[src/rtl/aes_dec_key_sched.sv]
// ---------------------------------------------------------------------------
// aes_dec_key_sched
//   Decryption-side AES-128 key schedule. A loaded cipher key is expanded
//   forward, one round per clock, up to the round-10 key. The schedule is
//   then walked backwards one round per `next` pulse (10, 9, ... 0). This
//   matches the order in which the inverse cipher consumes round keys.
//   Four aes_sbox instances implement SubWord. The forward and backward
//   steps share them through a mux on the word that is substituted.
//
// Ports
//   clk     in   1    rising-edge clock
//   rst     in   1    synchronous reset, active-high
//   ld      in   1    capture `key` and start forward expansion (wins over next)
//   key     in   KW   cipher key, word0 = key[127:96]
//   next    in   1    step kout back one round while READY and rnd > 0
//   kout    out  KW   round key for round index rnd
//   rnd     out  4    round index of kout
//   kvalid  out  1    kout/rnd valid (READY)
//   busy    out  1    forward expansion in progress
//   done    out  1    READY and rnd == 0 (kout equals the loaded key)
// ---------------------------------------------------------------------------

// AES S-box: multiplicative inverse in GF(2^8) followed by the affine map.
// The S-box is computed instead of tabulated, so the source stays short.
module aes_sbox (
    input  logic [7:0] a,
    output logic [7:0] d
);
    function automatic logic [7:0] gf_mul(input logic [7:0] x, input logic [7:0] y);
        logic [7:0] p;
        logic [7:0] xx;
        p  = 8'h00;
        xx = x;
        for (int i = 0; i < 8; i++) begin
            if (y[i]) p = p ^ xx;
            xx = {xx[6:0], 1'b0} ^ (xx[7] ? 8'h1b : 8'h00);
        end
        return p;
    endfunction

    // x^254 == x^-1 in GF(2^8). Zero maps to zero, as the S-box requires.
    function automatic logic [7:0] gf_inv(input logic [7:0] x);
        logic [7:0] p;
        logic [7:0] r;
        p = x;
        r = 8'h01;
        for (int i = 1; i < 8; i++) begin
            p = gf_mul(p, p);
            r = gf_mul(r, p);
        end
        return r;
    endfunction

    function automatic logic [7:0] rotl8(input logic [7:0] x, input int n);
        return (x << n) | (x >> (8 - n));
    endfunction

    logic [7:0] inv;

    always_comb begin
        inv = gf_inv(a);
        d   = inv ^ rotl8(inv, 1) ^ rotl8(inv, 2) ^ rotl8(inv, 3) ^ rotl8(inv, 4) ^ 8'h63;
    end
endmodule

module aes_dec_key_sched #(
    parameter int NR = 10,
    parameter int KW = 128
) (
    input  logic          clk,
    input  logic          rst,
    input  logic          ld,
    input  logic [KW-1:0] key,
    input  logic          next,
    output logic [KW-1:0] kout,
    output logic [3:0]    rnd,
    output logic          kvalid,
    output logic          busy,
    output logic          done
);
    typedef enum logic [1:0] {
        IDLE   = 2'd0,
        EXPAND = 2'd1,
        READY  = 2'd2
    } state_t;

    localparam logic [3:0] LAST_RND = 4'(NR);

    state_t        state, state_nxt;
    logic [KW-1:0] kreg, kreg_nxt;
    logic [3:0]    rcnt, rcnt_nxt;   // rcon index in EXPAND, round index in READY

    logic [31:0] k0, k1, k2, k3;
    logic [31:0] p1, p2, p3;
    logic [31:0] sel_word, rot_word, sub_word, t;
    logic [KW-1:0] fwd_key, bwd_key;

    function automatic logic [7:0] rcon(input logic [3:0] r);
        case (r)
            4'd1:    return 8'h01;
            4'd2:    return 8'h02;
            4'd3:    return 8'h04;
            4'd4:    return 8'h08;
            4'd5:    return 8'h10;
            4'd6:    return 8'h20;
            4'd7:    return 8'h40;
            4'd8:    return 8'h80;
            4'd9:    return 8'h1b;
            4'd10:   return 8'h36;
            default: return 8'h00;
        endcase
    endfunction

    assign {k0, k1, k2, k3} = kreg;

    // Words of the previous round key that can be recovered without the S-box.
    assign p3 = k3 ^ k2;
    assign p2 = k2 ^ k1;
    assign p1 = k1 ^ k0;

    // The forward step substitutes k3. The backward step substitutes the
    // recovered previous k3 (p3). Only one of the two is active at a time.
    assign sel_word = (state == EXPAND) ? k3 : p3;
    assign rot_word = {sel_word[23:0], sel_word[31:24]};

    for (genvar b = 0; b < 4; b++) begin : g_sbox
        aes_sbox u_sbox (
            .a (rot_word[8*b +: 8]),
            .d (sub_word[8*b +: 8])
        );
    end

    assign t = sub_word ^ {rcon(rcnt), 24'h0};

    always_comb begin
        logic [31:0] n0, n1, n2, n3;
        n0      = k0 ^ t;
        n1      = k1 ^ n0;
        n2      = k2 ^ n1;
        n3      = k3 ^ n2;
        fwd_key = {n0, n1, n2, n3};
        bwd_key = {k0 ^ t, p1, p2, p3};
    end

    // NOTE: registers use non-blocking assignments only; all next-state
    // values are computed combinationally below.
    always_ff @(posedge clk) begin
        if (rst) begin
            state <= IDLE;
            kreg  <= '0;
            rcnt  <= '0;
        end else begin
            state <= state_nxt;
            kreg  <= kreg_nxt;
            rcnt  <= rcnt_nxt;
        end
    end

    // NOTE: every signal gets a hold default first, so no path leaves one
    // unassigned and no latch is inferred.
    always_comb begin
        state_nxt = state;
        kreg_nxt  = kreg;
        rcnt_nxt  = rcnt;

        if (ld) begin
            // A load restarts from any state and overrides a concurrent next.
            state_nxt = EXPAND;
            kreg_nxt  = key;
            rcnt_nxt  = 4'd1;
        end else begin
            case (state)
                EXPAND: begin
                    kreg_nxt = fwd_key;
                    if (rcnt == LAST_RND) begin
                        state_nxt = READY;
                    end else begin
                        rcnt_nxt = rcnt + 4'd1;
                    end
                end
                READY: begin
                    if (next && (rcnt != 4'd0)) begin
                        kreg_nxt = bwd_key;
                        rcnt_nxt = rcnt - 4'd1;
                    end
                end
                default: ;
            endcase
        end
    end

    assign kout   = kreg;
    assign rnd    = rcnt;
    assign kvalid = (state == READY);
    assign busy   = (state == EXPAND);
    assign done   = (state == READY) && (rcnt == 4'd0);
endmodule
[config.mk]
export PLATFORM = asap7
export DESIGN_NAME = aes_dec_key_sched
export DESIGN_NICKNAME = d
export VERILOG_FILES = /design/src/rtl/aes_dec_key_sched.sv
export SDC_FILE = /design/constraint.sdc
export NUM_CORES = 2
export LEC_CHECK = 0
export ABC_CLOCK_PERIOD_IN_PS = 3560
export BUFFER_PORTS_ARGS = -buffer_cell BUFx4_ASAP7_75t_R
export CAP_MARGIN = 10
export CORE_MARGIN = 2.5
export CORE_UTILIZATION = 55
export CORNER = BC
export DETAILED_ROUTE_END_ITERATION = 10
export PLACE_DENSITY = 0.85
export SYNTH_ARGS = -nofsm -noshare
export SYNTH_HDL_FRONTEND = slang
export SYNTH_SLANG_ARGS = --single-unit
[constraint.sdc]
# times in ps, capacitances in fF
create_clock -name clk -period 3560 [get_ports clk]
set_clock_uncertainty 20 [all_clocks]
set_input_delay 712 -clock clk [delete_from_list [all_inputs] [get_ports clk]]
set_output_delay 712 -clock clk [all_outputs]
set_load 3 [all_outputs]
==> results.toml <==
[run_status]
status = "complete, no violations"

[floorplan]
core_region_area_um2 = 1870
rows = 160
start_util = 0.554
fp.dieH_um = 48.4
die_w_um = 48.4
ios = 267
dieArea_um2 = 2350

[worst_setup_path]
start_kind = "flip-flop"
worstPathRequired_ps = 3581
end_kind = "flip-flop"
slowest_stage = "DFFHQNx1"
r2r-start = "state[0]"
worstPathMaxFanout = 77
crit_start = "state[0]"
cp_slowest_stage_delay_ps = 76
crit_path_frequent_cell = "XNOR2x2"
critPathKind = "flip-flop to flip-flop"
arrival_ps = 1849

[placement]
pre_cts_slack_ps = 1769
place_area_um2 = 1040
numPortBuffers = 266
dp_hpwl_mm = 20.8
gp_congestion = 0.639

[route]
dr_wl_m3_mm = 12.7
drt_first_pass_iters = 4
post_drt_wl_per_cell_um = 2.99
via_count = 75600
initialDrtViolationCount = 1509
vias_per_cell = 8.64
ant_nets = 0
drt_drc_violations_left = 0
wl_m2_mm = 8.48
routed_wl_mm = 26.2
m4_length_mm = 3.77

[synth]
synth_area_leaders = "XNOR2x2 (34%), AND2x2 (10%), XNOR2x1 (5.6%)"
yosysTopAreaCell = "XNOR2x2"
syn_area_um2 = 1040
synth_nets = 8573
yosys-top-cells-count = "XNOR2x2 (2176), AND2x2 (1203), AO21x1 (633)"
syn_inst = 8440
synth_top_area_frac = 0.336
synth_seq_cells = 134
postSynth.asyncResetShare = 0
yosysWarnings = 1
synth_top_flop_cell = "DFFHQNx1"
synth_cell_types = 63
synth.most_common_cell = "XNOR2x2"
ys_seq_area_frac = 0.0376
syn_area_per_cell_um2 = 0.123

[flow_run]
cap_viol_max_count = 0

[timing]
fin_ws_ps = 1732
setup_viol = 0
hold_viol = 0
slew_violations = 0
worst_pin_slew_ps = 308
rsz0062_at_grt = "false"
fin_crit_sh = 0.513
max_clock_freq_ghz = 0.547
hold_slack_ps = 35.6
setup_tns_ps = 0
period_needed_ps = 1828
slew_headroom = 0.0387

[finish]
drive_gt1_frac = 0.591
multi_input_area_um2 = 942
post-route-cell-area_um2 = 1050
final.fill_count = 8674
nNetsFinal = 8474
antenna_cells = 0
regArea_um2 = 39.1
area_growth_pct = 0.755

[clocking]
cts.sinks = 134
cts-root-buf = "BUFx16f"
numCtsBuffers = 17
tritoncts = "done"
htree_levels = 4
clk_pin_slew_ps = 14
cts_buffer_depth = 2
cts_resized = 0
hold_buffers = 0
insertion_delay_ps = 60
cts_setup_buffers = 0

[min_path]
min_path_type = "flip-flop to flip-flop"
hold_start = "kout[40]"

[global_routing]
grt_pass1_wl_mm = 38.2
grt_pass1_vias = 66800
grt_max_degree = 129
grt.overflow.total = 0
grt.total_usage = 0.127
[sequential cells by signal (all words and copies together), names as in the netlist]
name	count
rnd	4
kout	128
state	2
[cell usage in the layout (no fill, tap or decap), types with 17 or more instances in the layout]
cell	count
NAND2x1	411
AOI21x1	130
AND2x4	17
AO32x1	32
AND4x1	52
OR4x1	48
AOI22x1	47
OA211x2	212
OR3x1	233
AO21x2	22
NOR3x1	62
OR3x2	42
AO21x1	633
AOI211x1	59
OR4x2	17
AO221x1	26
DFFHQNx1	133
BUFx4	266
NAND3x1	68
OR2x2	61
XNOR2x1	331
XNOR2x2	2176
AND2x2	1203
NOR2x1	244
AO22x1	46
AO211x2	108
INVx1	309
OAI21x1	134
OR3x4	28
AND3x1	380
OA21x2	359
XOR2x2	292
[path summary, 6_finish.rpt]
path	slack [ps]	cells after the start	end
worst max register to register	1732	55	kout[50]
worst min-delay path	36	1	kout[40]
worst min register to register	36	1	kout[40]
worst max-delay path	1732	55	kout[50]
[final cells by class]
| cell class | count | area share |
|---|---|---|
| Tap cell | 401 | 0.0112 |
| Clock buffer | 17 | 0.00700 |
| Sequential cell | 134 | 0.0374 |
| Multi-Input combinational cell | 7592 | 0.901 |
| Inverter | 321 | 0.0137 |
| Clock inverter | 15 | 0.00326 |
| Timing Repair Buffer | 275 | 0.0268 |
[cells by family (layout without fill, tap and decap cells)]
kind of cell             count (synthesis)  in the layout  share of synthesized area
AND/OR/NAND/NOR                       2928           2928                      0.263
XOR/XNOR                              2812           2812                      0.439
AO/OA/AOI/OAI                         1851           1851                      0.205
buffers and inverters                  714            628                     0.0549
flip-flops                             134            134                     0.0376
adder cells (fa/ha/maj)                  1              1                   0.000197
[routing by layer]
layer	part of all wire	track usage	vias to the layer above
M1	-	-	27500
M2	0.32	0.278	41800
M3	0.49	0.263	5795
M4	0.14	0.0437	537
M5	0.044	0.0329	22
M6	0.00054	0.000104	4
M7	0.00023	0.000307	-
[worst max-delay path, delay by kind of cell, from the launching register on]
family | cells | cell delay, ps
AOI/OAI and AO/OA | 11 | 291
xor gates and xnor gates | 27 | 882
buffers and inverters | 1 | 59
DFF | 1 | 76
and+or+nand+nor | 16 | 422
[stage by stage]
stage,utilization,cells
finish,0.558,8755
global route,0.558,8755
CTS,0.558,8755
detailed placement,0.553,8723
global placement,0.553,8723
floorplan,-,8440
Power is not shown: default switching activity piles up to over one toggle a cycle in this logic, so the estimate is an artifact.
